**config.mk**
```make
export PLATFORM = asap7
export DESIGN_NAME = tta_move_issuer
export DESIGN_NICKNAME = d
export VERILOG_FILES = /design/src/rtl/tta_move_issuer.sv
export SDC_FILE = /design/constraint.sdc
export NUM_CORES = 1
export LEC_CHECK = 0
export BUFFER_PORTS_ARGS = -buffer_cell BUFx3_ASAP7_75t_R
export CAP_MARGIN = 20
export CELL_PAD_IN_SITES_DETAIL_PLACEMENT = 0
export CELL_PAD_IN_SITES_GLOBAL_PLACEMENT = 1
export CORE_ASPECT_RATIO = 0.7
export CORE_MARGIN = 1.2
export CORE_UTILIZATION = 30
export CORNER = TC
export CTS_BUF_LIST = BUFx16f_ASAP7_75t_R
export DETAILED_ROUTE_END_ITERATION = 16
export PLACE_DENSITY_LB_ADDON = 0.1
export SETUP_SLACK_MARGIN = 40.0
export SLEW_MARGIN = 15
export SYNTH_ARGS = -nofsm -noshare
export SYNTH_HDL_FRONTEND = slang
export SYNTH_SLANG_ARGS = --single-unit
```
**constraint.sdc**
```tcl
# times in ps, capacitances in fF
create_clock -name clk -period 250 [get_ports clk]
set_input_delay 37.5 -clock clk [delete_from_list [all_inputs] [get_ports clk]]
set_output_delay 37.5 -clock clk [all_outputs]
set_load 2 [all_outputs]
```
**src/rtl/tta_move_issuer.sv**
```systemverilog
// Move issuer for the guarded 1W/1R boolean RF socket: buffers move words,
// reads register sources, evaluates the guard and drives or squashes the write.
module tta_move_issuer #(
  parameter int DATA_W = 1,
  parameter int ADDR_W = 1,
  parameter int DEPTH  = 4,
  parameter int MOVE_W = 3 + 3*ADDR_W + DATA_W
) (
  input  logic                   clk,
  input  logic                   reset,
  input  logic                   io_glock,
  input  logic                   io_in_valid,
  output logic                   io_in_ready,
  input  logic [MOVE_W-1:0]      io_in_bits,
  output logic                   io_r1load,
  output logic [ADDR_W-1:0]      io_r1opcode,
  input  logic [DATA_W-1:0]      io_r1data,
  input  logic [(1<<ADDR_W)-1:0] io_guard,
  output logic                   io_t1load,
  output logic [ADDR_W-1:0]      io_t1opcode,
  output logic [DATA_W-1:0]      io_t1data,
  output logic                   io_busy,
  output logic [7:0]             io_squash_cnt
);
  localparam int PTR_W = $clog2(DEPTH);

  logic [MOVE_W-1:0] r_mem [DEPTH];
  logic [PTR_W:0]    r_wr_ptr, r_rd_ptr;
  logic              r_w_valid, r_w_pass;
  logic [ADDR_W-1:0] r_w_dst;
  logic [DATA_W-1:0] r_w_operand;
  logic [7:0]        r_squash_cnt;

  logic              w_full, w_empty, w_push, w_fire, w_fwd, w_pass;
  logic [MOVE_W-1:0] w_head;
  logic              w_g_en, w_g_inv, w_src_rf;
  logic [ADDR_W-1:0] w_g_sel, w_src_addr, w_dst;
  logic [DATA_W-1:0] w_imm, w_operand;

  // Extra pointer MSB distinguishes full from empty.
  assign w_empty = (r_wr_ptr == r_rd_ptr);
  assign w_full  = (r_wr_ptr[PTR_W] != r_rd_ptr[PTR_W]) &&
                   (r_wr_ptr[PTR_W-1:0] == r_rd_ptr[PTR_W-1:0]);
  assign w_push  = io_in_valid & ~w_full;
  assign w_fire  = ~w_empty & ~io_glock;
  assign w_head  = r_mem[r_rd_ptr[PTR_W-1:0]];

  assign w_g_en     = w_head[0];
  assign w_g_inv    = w_head[1];
  assign w_g_sel    = w_head[2 +: ADDR_W];
  assign w_src_rf   = w_head[2 + ADDR_W];
  assign w_src_addr = w_head[3 + ADDR_W +: ADDR_W];
  assign w_imm      = w_head[3 + 2*ADDR_W +: DATA_W];
  assign w_dst      = w_head[3 + 2*ADDR_W + DATA_W +: ADDR_W];

  // RF read port does not see the current write, so forward it here.
  assign w_fwd     = w_src_rf & io_t1load & (io_t1opcode == w_src_addr);
  assign w_operand = !w_src_rf ? w_imm : (w_fwd ? io_t1data : io_r1data);
  assign w_pass    = ~w_g_en | (io_guard[w_g_sel] ^ w_g_inv);

  assign io_in_ready   = ~w_full;
  assign io_r1load     = w_fire & w_src_rf;
  assign io_r1opcode   = w_fire ? w_src_addr : '0;
  assign io_t1load     = r_w_valid & r_w_pass & ~io_glock;
  assign io_t1opcode   = r_w_dst;
  assign io_t1data     = r_w_operand;
  assign io_busy       = ~w_empty | r_w_valid;
  assign io_squash_cnt = r_squash_cnt;

  always_ff @(posedge clk) begin
    if (w_push) r_mem[r_wr_ptr[PTR_W-1:0]] <= io_in_bits;
  end

  always_ff @(posedge clk or posedge reset) begin
    if (reset) begin
      r_wr_ptr     <= '0;
      r_rd_ptr     <= '0;
      r_w_valid    <= 1'b0;
      r_w_pass     <= 1'b0;
      r_w_dst      <= '0;
      r_w_operand  <= '0;
      r_squash_cnt <= '0;
    end else begin
      if (w_push) r_wr_ptr <= r_wr_ptr + (PTR_W+1)'(1);
      if (w_fire) r_rd_ptr <= r_rd_ptr + (PTR_W+1)'(1);
      if (!io_glock) begin
        r_w_valid <= w_fire;
        if (w_fire) begin
          r_w_pass    <= w_pass;
          r_w_dst     <= w_dst;
          r_w_operand <= w_operand;
        end
        if (r_w_valid && !r_w_pass && r_squash_cnt != 8'hFF)
          r_squash_cnt <= r_squash_cnt + 8'd1;
      end
    end
  end
endmodule

```
==> flow_summary.yaml, run 1 <==
sta:
  maxSlewHeadroom_pct: 49.2
  timing.fmax_mhz: 3420
  report.final.setup_viol: 40
  timing_hold_violations_final: 0
  rsz0062_at_grt: "yes"
  fin_tns_setup_ps: -667
  holdWs_ps: 18.3
  worst_clock_skew_ps: 2.66
  finalCritPeriodShare_pct: 117
  timing.final.max_slew_violations: 0
  pnr_worst_setup_slack_ps: -42.5
  worst_pin_slew_ps: 162
  period_needed_ps: 293
critical_path:
  path_class: "reg2out"
  r2r-end: "r_rd_ptr[2]"
  critPathSlowestCell: "DFFASRHQNx1"
  worst_setup_path_end_kind: "output port"
  worst-path-max-fanout: 5
  startpoint_type_of_the_worst_setup_path: "register"
  timing.critical_path.slowest_cell_delay_ps: 75
  worstReg2RegStart: "r_rd_ptr[1]"
  worst-r2r-setup-slack_ps: -34
  crit_arrival_ps: 255
  crit_chain: "BUFx3, OA211x2, NOR2x2, BUFx3, NOR2x1, BUFx3"
  reg2regPathDepth: 7
  worst_path_most_repeated_cell: "BUFx3"
  required_ps: 213
floorplanning:
  die_height_um: 11.3
  die_w_um: 15.1
  floorplan.io_pins: 29
  fp-row-count: 32
  initial_utilization_pct: 31.1
  fp.coreArea_um2: 109
  die_area_um2: 171
power_and_ir_drop:
  leakagePower_uw: 0.0391
  cellPowerDensity_mw_per_mm2: 37500
  max-vdd-ir-drop_mv: 7.51
  post-layout-total-power_uw: 1720
yosys:
  syn_area_um2: 33.9
  yosysMostFrequentCell: "INVx1"
  netlist.area_leader.share_pct: 24.1
  synth_cell_type_count: 30
  synth_commonest_cells: "34 x INVx1, 31 x NOR2x1, 28 x DFFHQNx1"
  post_synth_inst_count: 240
  post-synth-top-area-cell: "DFFHQNx1"
  ys.warnings.count: 1
  most_frequently_used_flop_master_after_synthesis: "DFFHQNx1"
  synth_top_area_cells: "DFFHQNx1 24%, DFFASRHQNx1 20%, NOR2x1 8.0%, AO21x1 5.4%, XNOR2x2 5.2%"
  async_reset_ff_share_pct: 39.1
  synth_seq_area_share_pct: 44.2
  synth_area_per_cell_um2: 0.141
  register_bit_total_from_synthesis: 46
route:
  drt-vias-per-instance: 5.86
  drtAntennaViolNets: 0
  detail_route.first_pass.iterations: 2
  route.detailed.wl_per_inst_um: 1.85
  vias: 2304
  drc_violations: 0
  number_of_violations_reported_at_the_end_of_detailed_routing_iteration_0: 34
  routed_wl_um: 726
finish:
  final_layout_size_suffix_gt1_share_pct: 48.9
  antenna-diode-count: 0
  design.final.nets: 342
  fin_cells: 393
  synthToLayoutAreaGrowth_pct: 35.1
cts:
  htreeDepth: 2
  cts_inserted_buffers: 5
  cts_root_buffer: "BUFx16f"
  tritoncts_num_sinks: 46
  clk_latency_ps: 41
  clk_path_buf_depth: 2
  clkSlewWorstSetupHoldPaths_ps: 12
  cts.hold.buffers_added: 0
  tritoncts_clock_tree: "built"
grt:
  total_routing_usage_reported_by_global_routing_pct: 5.42
  number_of_global_route_vias_before_repair: 2127
  grt_pass1_wl_um: 1130
  grt_start_max_net_pins: 19
  grt.overflow.total: 0
hold_path:
  hold_path_depth: 2
  min-delay-start: "io_in_bits[0]"
  whs_endpoint: "r_mem[2][0]"
  timing.hold.worst.class: "in2reg"
placement:
  dp_hpwl_um: 465
  gp_routability_congestion: 0.552
  io_buffer_count: 28
  placedCellCount: 364
outcome:
  status: "finished, violations left"
  violated_checks: "negative setup slack"
run:
  cap_viol_max_count: 0
-- flip-flops by register name, indices dropped and copies added, names as in the netlist --
name / cells
r_w_valid: 1
io_squash_cnt: 8
r_mem: 28
io_t1data: 1
io_t1opcode: 1
r_w_pass: 1
r_wr_ptr: 3
r_rd_ptr: 3
-- cell usage in the layout (no fill, tap or decap), drive strengths merged, types with 5 or more instances in the layout --
cell and instances:
NOR2 31, AO21 32, XNOR2 12, TIEHI 18, DFFASRHQN 18, BUF 74, INV 38, DFFHQN 28
OR2 5, AND2 12, OA211 13, OA21 7, NAND2 15, OR3 8
-- power breakdown --
part	total [uW]	internal [uW]	switching, uW
Sequential	514	415	99.1
Clock	224	141	83.5
Combinational	981	579	402
Total	1720	1130	585
-- repair_timing --
item	4_1_cts	5_1_grt
pin swaps	27	14
endpoints found under the setup margin	49	50
setup buffers	12	5
cloned	4	0
gates resized for setup	16	19
-- per-stage QoR --
stage	cell area, um2	util [%]	setup WS, ps
3_3_place_gp	40.1	36.8	-16.0
5_1_grt	45.8	42.0	-53.4
6_report	45.8	42.0	-42.5
2_1_floorplan	35.4	-	-21.2
3_5_place_dp	40.1	36.8	-17.1
4_1_cts	44.3	40.6	-46.8
-- cell families (layout without fill, tap and decap cells) --
kind of cell              count (synthesis)  count (layout)  synth area share [%]
and+or+nand+nor                          75              79                  21.2
AOI/OAI and AO/OA                        59              59                  17.8
DFF                                      46              46                  44.2
buffers and inverters                    44             112                  9.58
xor gates and xnor gates                 15              15                  7.13
other                                     1              18                 0.129
-- per-layer routing --
layer	routed length [um]	global-route usage [%]
M6	0	0
M7	0	0
M3	296	9.19
M5	21	1.42
M4	31	1.83
M2	377	14.1
-- cell type report --
class / instances / area, um2
Tie cell: 18 / 0.787
Multi-Input combinational cell: 153 / 17.7
Sequential cell: 46 / 15.0
Clock inverter: 3 / 0.146
Fill cell: 559 / 63.4
Clock buffer: 5 / 1.60
Timing Repair Buffer: 69 / 7.12
Tap cell: 64 / 1.87
Inverter: 35 / 1.60
-- worst max path at each step --
| stage | cells after the start | endpoint | slack (ps) | start |
|---|---|---|---|---|
| after floorplan | 7 | io_t1data | -21 | r_wr_ptr[1] |
| after global placement | 7 | io_t1data | -16 | r_rd_ptr[0] |
| after detailed placement | 7 | io_t1data | -17 | r_rd_ptr[0] |
| after CTS | 6 | io_r1load | -47 | r_rd_ptr[1] |
| after global routing | 6 | io_r1load | -53 | r_rd_ptr[1] |
| final | 6 | io_r1load | -43 | r_rd_ptr[1] |
-- worst max-delay path: cells and delay by family, from the launching register on --
family / cells / cell delay, ps
AND/OR/NAND/NOR: 2 / 24
buffers and inverters: 3 / 72
AO/OA/AOI/OAI: 1 / 41
flip-flops: 1 / 75
No activity file was read; power rests on OpenSTA's default activity.
==> run 2: changes to the inputs <==
--- a/config.mk
+++ b/config.mk
@@ -15,6 +15,7 @@
 export CORNER = TC
 export CTS_BUF_LIST = BUFx16f_ASAP7_75t_R
 export DETAILED_ROUTE_END_ITERATION = 16
+export MAX_ROUTING_LAYER = M5
 export PLACE_DENSITY_LB_ADDON = 0.1
 export SETUP_SLACK_MARGIN = 40.0
 export SLEW_MARGIN = 15
==> run 2 against run 1 <==
Net effect: the flow still finishes with violations (negative setup slack); utilization shrank 0.23 points; cell count is the same; clock power barely moved; die area is the same; total power fell by 0.97%; worst hold slack better by 0.96 ps; final area decreased by 0.54%; flip-flop and latch count stayed put; critical endpoint unchanged; largest power group unchanged.
==> flow_summary.yaml, run 2 (synthesis results as in run 1) <==
outcome:
  status: "finished, violations left"
  violated_checks: "negative setup slack"
grt:
  gr-max-usage-layer: "M2"
  total_routing_usage_reported_by_global_routing_pct: 6.90
  number_of_global_route_vias_before_repair: 2143
  m2_usage_grt_pct: 14.3
  grt_start_max_net_pins: 19
  global_route.usage.m4_pct: 1.67
  grt.overflow.total: 0
  global_route.usage.m3_pct: 8.71
  grt_pass1_wl_um: 1110
route:
  routedLengthm2_um: 374
  route.detailed.wl_per_inst_um: 1.81
  drtAntennaViolNets: 0
  dr_wl_m4_um: 29
  detail_route.first_pass.iterations: 3
  number_of_violations_reported_at_the_end_of_detailed_routing_iteration_0: 32
  vias: 2290
  routed_wl_um: 712
  drt-vias-per-instance: 5.83
  m3_length_um: 292
  drc_violations: 0
floorplanning:
  initial_utilization_pct: 31.1
  die_height_um: 11.3
  die_area_um2: 171
  floorplan.io_pins: 29
  fp.coreArea_um2: 109
  fp-row-count: 32
  die_w_um: 15.1
critical_path:
  worst_path_most_repeated_cell: "BUFx3"
  startpoint_type_of_the_worst_setup_path: "register"
  worst_setup_path_end_kind: "output port"
  critPathSlowestCell: "DFFASRHQNx1"
  required_ps: 213
  worst_path_buffer_plus_inverter_count: 3
  crit_chain: "BUFx6f, NAND2x1, OA211x2, NOR2x2, BUFx3, NOR2x1, BUFx3"
  timing.critical_path.slowest_cell_delay_ps: 63
  crit_family: "buffers and inverters"
  path_class: "reg2out"
  worst-path-max-fanout: 13
  crit_arrival_ps: 253
finish:
  layout.cells.most_common_list: "56 x BUFx3, 34 x INVx1, 28 x DFFHQNx1"
  synthToLayoutAreaGrowth_pct: 34.3
  post-route-cell-area_um2: 45.6
  antenna-diode-count: 0
  multiInputGateArea_um2: 17.8
  design.final.nets: 342
  final_layout_size_suffix_gt1_share_pct: 49.8
  largest_register_ffs: 28
  layout.filler_cells: 591
  area.sequential_um2: 15.0
  most_frequent_standard_cell_in_the_layout_excluding_fill_and_tap_cells: "BUFx3"
  final_util_pct: 41.7
cts:
  tritoncts_num_sinks: 46
  cts.hold.buffers_added: 0
  clk_path_buf_depth: 2
  tritoncts_clock_tree: "built"
  cts_inserted_buffers: 5
  clkSlewWorstSetupHoldPaths_ps: 12
  clk_latency_ps: 41
  htreeDepth: 2
  cts_root_buffer: "BUFx16f"
placement:
  placement.setup.worst_slack_ps: -16.8
  io_buffer_count: 28
  placedInstanceArea_um2: 40.2
  dp_hpwl_um: 466
  gp_routability_congestion: 0.590
sta:
  maxSlewHeadroom_pct: 48.5
  holdWs_ps: 19.3
  worst_clock_skew_ps: 2.99
  timing.fmax_mhz: 3440
  timing.final.max_slew_violations: 0
  worst_pin_slew_ps: 165
  finalCritPeriodShare_pct: 116
  period_needed_ps: 290
  rsz0062_at_grt: "yes"
  report.final.setup_viol: 39
  timing_hold_violations_final: 0
  pnr_worst_setup_slack_ps: -40.3
power_and_ir_drop:
  leakagePower_uw: 0.0385
  max-vdd-ir-drop_mv: 6.96
  cellPowerDensity_mw_per_mm2: 37400
hold_path:
  timing.hold.worst.class: "in2reg"
run:
  cap_viol_max_count: 0
[run 2: through the flow]
step | total power [uW] | TNS [ps] | instances
6_report | 1700 | -509 | 393
5_1_grt | 1770 | -906 | 393
4_1_cts | 1670 | -520 | 390
3_5_place_dp | 1330 | -257 | 365
3_3_place_gp | 1330 | -216 | 365
2_1_floorplan | 1170 | -499 | 257
[run 2: final timing paths]
kind / start / end / slack (ps) / cells after the start
setup / recovery: r_rd_ptr[0] / io_r1load / -40 / 7
hold reg to reg: r_mem[0][5] / r_mem[0][5] / 71 / 2
min in group asynchronous: reset / io_squash_cnt[6] / 33 / 2
setup reg to reg: r_rd_ptr[0] / r_rd_ptr[2] / -30 / 7
hold / removal: io_in_bits[3] / r_mem[3][3] / 19 / 2
max in group asynchronous: reset / io_t1data / 184 / 2
[run 2: layout make-up]
cell class	count	area share, %
Timing Repair Buffer	69	14.8
Tap cell	64	4.09
Tie cell	18	1.73
Sequential cell	46	32.9
Inverter	35	3.52
Multi-Input combinational cell	153	39.1
Clock inverter	3	0.352
Clock buffer	5	3.52
[run 2: layer usage]
metal  vias up  share of wire [%]
M7           -                  0
M2        1266                 53
M6           0                  0
M1         928                  -
M3          75                 41
M4          21                4.1
M5           0                2.2
[run 2: power breakdown]
group	internal, uW	switching [uW]	total [uW]
Clock	141	84.6	225
Combinational	564	401	964
Sequential	415	98.1	513
Total	1120	583	1700
[run 2: repair_timing]
item / CTS / global route
cloned: 4 / 0
setup buffers: 13 / 3
pin swaps: 30 / 11
resized for setup: 15 / 15
hold endpoints to repair: 0 / 0
endpoints found under the setup margin: 49 / 51
[run 2: worst register-to-register path: cells and delay by family, from the launching register on]
| kind | cells | stage delay, ps |
|---|---|---|
| buf+inv | 2 | 38 |
| simple gates | 3 | 84 |
| xor+xnor | 2 | 79 |
| flops | 1 | 63 |
==> run 3: changes to the inputs <==
--- a/config.mk
+++ b/config.mk
@@ -15,10 +15,10 @@
 export CORNER = TC
 export CTS_BUF_LIST = BUFx16f_ASAP7_75t_R
 export DETAILED_ROUTE_END_ITERATION = 16
+export GPL_TIMING_DRIVEN = 0
 export MAX_ROUTING_LAYER = M5
 export PLACE_DENSITY_LB_ADDON = 0.1
 export SETUP_SLACK_MARGIN = 40.0
-export SLEW_MARGIN = 15
 export SYNTH_ARGS = -nofsm -noshare
 export SYNTH_HDL_FRONTEND = slang
 export SYNTH_SLANG_ARGS = --single-unit
==> constraint.sdc (replaced) <==
# times in ps, capacitances in fF
create_clock -name clk -period 260 [get_ports clk]
set_input_delay 39 -clock clk [delete_from_list [all_inputs] [get_ports clk]]
set_output_delay 39 -clock clk [all_outputs]
set_load 2 [all_outputs]
==> run 3 against run 2 <==
Net effect: the run still ends with negative setup slack unresolved; critical path depth is the same; first-iteration DRC count is 53% higher; clock power grew 24%; via count is 4.4% higher; count of clock-buffer cells in the layout is 2 higher; non-clock buffer count rose by 15; combinational power increased by 7%.
==> flow_summary.yaml, run 3 (synthesis results as in run 1) <==
placement:
  placedCellCount: 349
  placedInstanceArea_um2: 39.7
  gp_routability_congestion: 0.576
  dp_hpwl_um: 490
  io_buffer_count: 28
grt:
  number_of_global_route_vias_before_repair: 2121
  total_routing_usage_reported_by_global_routing_pct: 7.26
  grt.overflow.total: 0
  grt_start_max_net_pins: 19
  grt_pass1_wl_um: 1140
sta:
  timing_hold_violations_final: 0
  pnr_worst_setup_slack_ps: -42.5
  timing.fmax_mhz: 3310
  period_needed_ps: 303
  worst_clock_skew_ps: 2.64
  rsz0062_at_grt: "yes"
  finalCritPeriodShare_pct: 116
  worst_pin_slew_ps: 167
  timing.final.max_slew_violations: 0
  maxSlewHeadroom_pct: 47.9
  report.final.setup_viol: 38
critical_path:
  reg2regPathDepth: 9
  worstReg2RegStart: "r_rd_ptr[0]"
  worst-r2r-setup-slack_ps: -42
  timing.critical_path.slowest_cell_delay_ps: 64
  worst_setup_path_end_kind: "output port"
  worst_path_most_repeated_cell: "BUFx6f"
  critPathSlowestCell: "DFFASRHQNx1"
  crit_arrival_ps: 264
  r2r-end: "io_t1data"
  required_ps: 221
  startpoint_type_of_the_worst_setup_path: "register"
  worst-path-max-fanout: 6
  crit_chain: "BUFx3, BUFx6f, NAND2x1, OA211x2, AO21x1, AND2x4, BUFx6f"
  path_class: "reg2out"
outcome:
  violated_checks: "negative setup slack"
  status: "finished, violations left"
hold_path:
  timing.hold.worst.class: "in2reg"
  min-delay-start: "io_in_bits[0]"
  hold_path_depth: 2
  whs_endpoint: "r_mem[3][0]"
floorplanning:
  die_w_um: 15.1
  initial_utilization_pct: 31.1
  die_height_um: 11.3
  floorplan.io_pins: 29
  die_area_um2: 171
  fp.coreArea_um2: 109
  fp-row-count: 32
cts:
  htreeDepth: 2
  clkSlewWorstSetupHoldPaths_ps: 12
  tritoncts_num_sinks: 46
  clk_latency_ps: 41
  cts_inserted_buffers: 5
  cts_root_buffer: "BUFx16f"
  tritoncts_clock_tree: "built"
  clk_path_buf_depth: 2
power_and_ir_drop:
  max-vdd-ir-drop_mv: 7.54
  leakagePower_uw: 0.0454
  cellPowerDensity_mw_per_mm2: 37000
route:
  detail_route.first_pass.iterations: 2
  number_of_violations_reported_at_the_end_of_detailed_routing_iteration_0: 49
  drc_violations: 0
  route.detailed.wl_per_inst_um: 1.89
  vias: 2391
  drt-vias-per-instance: 5.92
  routed_wl_um: 764
  drtAntennaViolNets: 0
finish:
  layout.cells.most_common_list: "52 x BUFx3, 32 x INVx1, 28 x DFFHQNx1"
  most_frequent_standard_cell_in_the_layout_excluding_fill_and_tap_cells: "BUFx3"
  largest_register_ffs: 28
  final_layout_size_suffix_gt1_share_pct: 52.4
  antenna-diode-count: 0
  fin_cells: 404
  design.final.nets: 353
  synthToLayoutAreaGrowth_pct: 43.7
  post-route-cell-area_um2: 48.8
run:
  cap_viol_max_count: 0
==> run 3: cell count changes in the layout (fill, tap and decap cells not counted), sizes merged <==
cell,delta
AND2,-4
BUF,+17
INV,-2
==> run 3: worst max path at each step <==
| stage | from | to | slack (ps) | depth (start not counted) |
|---|---|---|---|---|
| final | r_rd_ptr[0] | io_r1opcode | -43 | 7 |
| after global placement | r_wr_ptr[1] | io_r1opcode | -39 | 7 |
| after detailed placement | r_wr_ptr[1] | io_r1opcode | -39 | 7 |
| after CTS | r_rd_ptr[0] | io_r1opcode | -43 | 7 |
| after floorplan | r_wr_ptr[1] | io_t1data | -11 | 7 |
| after global routing | r_rd_ptr[0] | io_r1opcode | -51 | 7 |
==> run 3: where the power goes <==
group,internal (uW),switching [uW],total (uW),leakage [uW]
logic,624,409,1030,0.0320
registers,398,92.4,491,0.00968
clock network,187,91.1,278,0.00366
total,1210,593,1800,0.0454
==> run 3: critical path, delay by kind of cell, from the launching register on <==
family,cells,cell delay [ps]
DFF,1,64
buffers and inverters,3,64
and+or+nand+nor,2,30
AOI/OAI and AO/OA,2,62
==> run 3: repair_timing <==
item / 4_1_cts / 5_1_grt
resized for setup: 24 / 23
pin swaps: 19 / 12
hold buffers: 0 / 0
endpoints found under the setup margin: 49 / 51
setup buffers: 33 / 8
cloned: 6 / 0
==> run 3: per-stage QoR <==
stage                     power (uW)  hold WS [ps]  worst slack [ps]  TNS, ps  util [%]
after floorplan                 1130          45.8             -11.2     -159         -
after global placement          1250          60.9             -39.0     -715      36.4
after detailed placement        1250          61.4             -39.0     -725      36.4
after CTS                       1730          19.1             -43.5     -439      42.7
after global routing            1860          19.3             -51.0     -773      44.7
final                           1800          20.2             -42.5     -466      44.7
==> run 3: final cells by class <==
class / count / area (um2)
fillers: 592 / 60.4
inverters: 35 / 1.62
clock buffers: 7 / 2.25
tie cells: 18 / 0.787
plain buffers: 9 / 2.01
multi-input cells: 149 / 17.2
well taps: 64 / 1.87
clock inverters: 1 / 0.0729
repair buffers: 75 / 8.02
flip-flops and latches: 46 / 15.0
==> run 3: metal layers <==
metal | up-vias | part of all wire, % | routed length (um) | global-route usage, %
M2 | 1342 | 52 | 401 | 15.2
M3 | 86 | 40 | 305 | 9.10
M1 | 945 | - | - | -
M5 | 0 | 2.6 | 20 | 1.17
M4 | 18 | 4.7 | 36 | 1.85
M6 | 0 | 0 | 0 | -
M7 | - | 0 | 0 | -
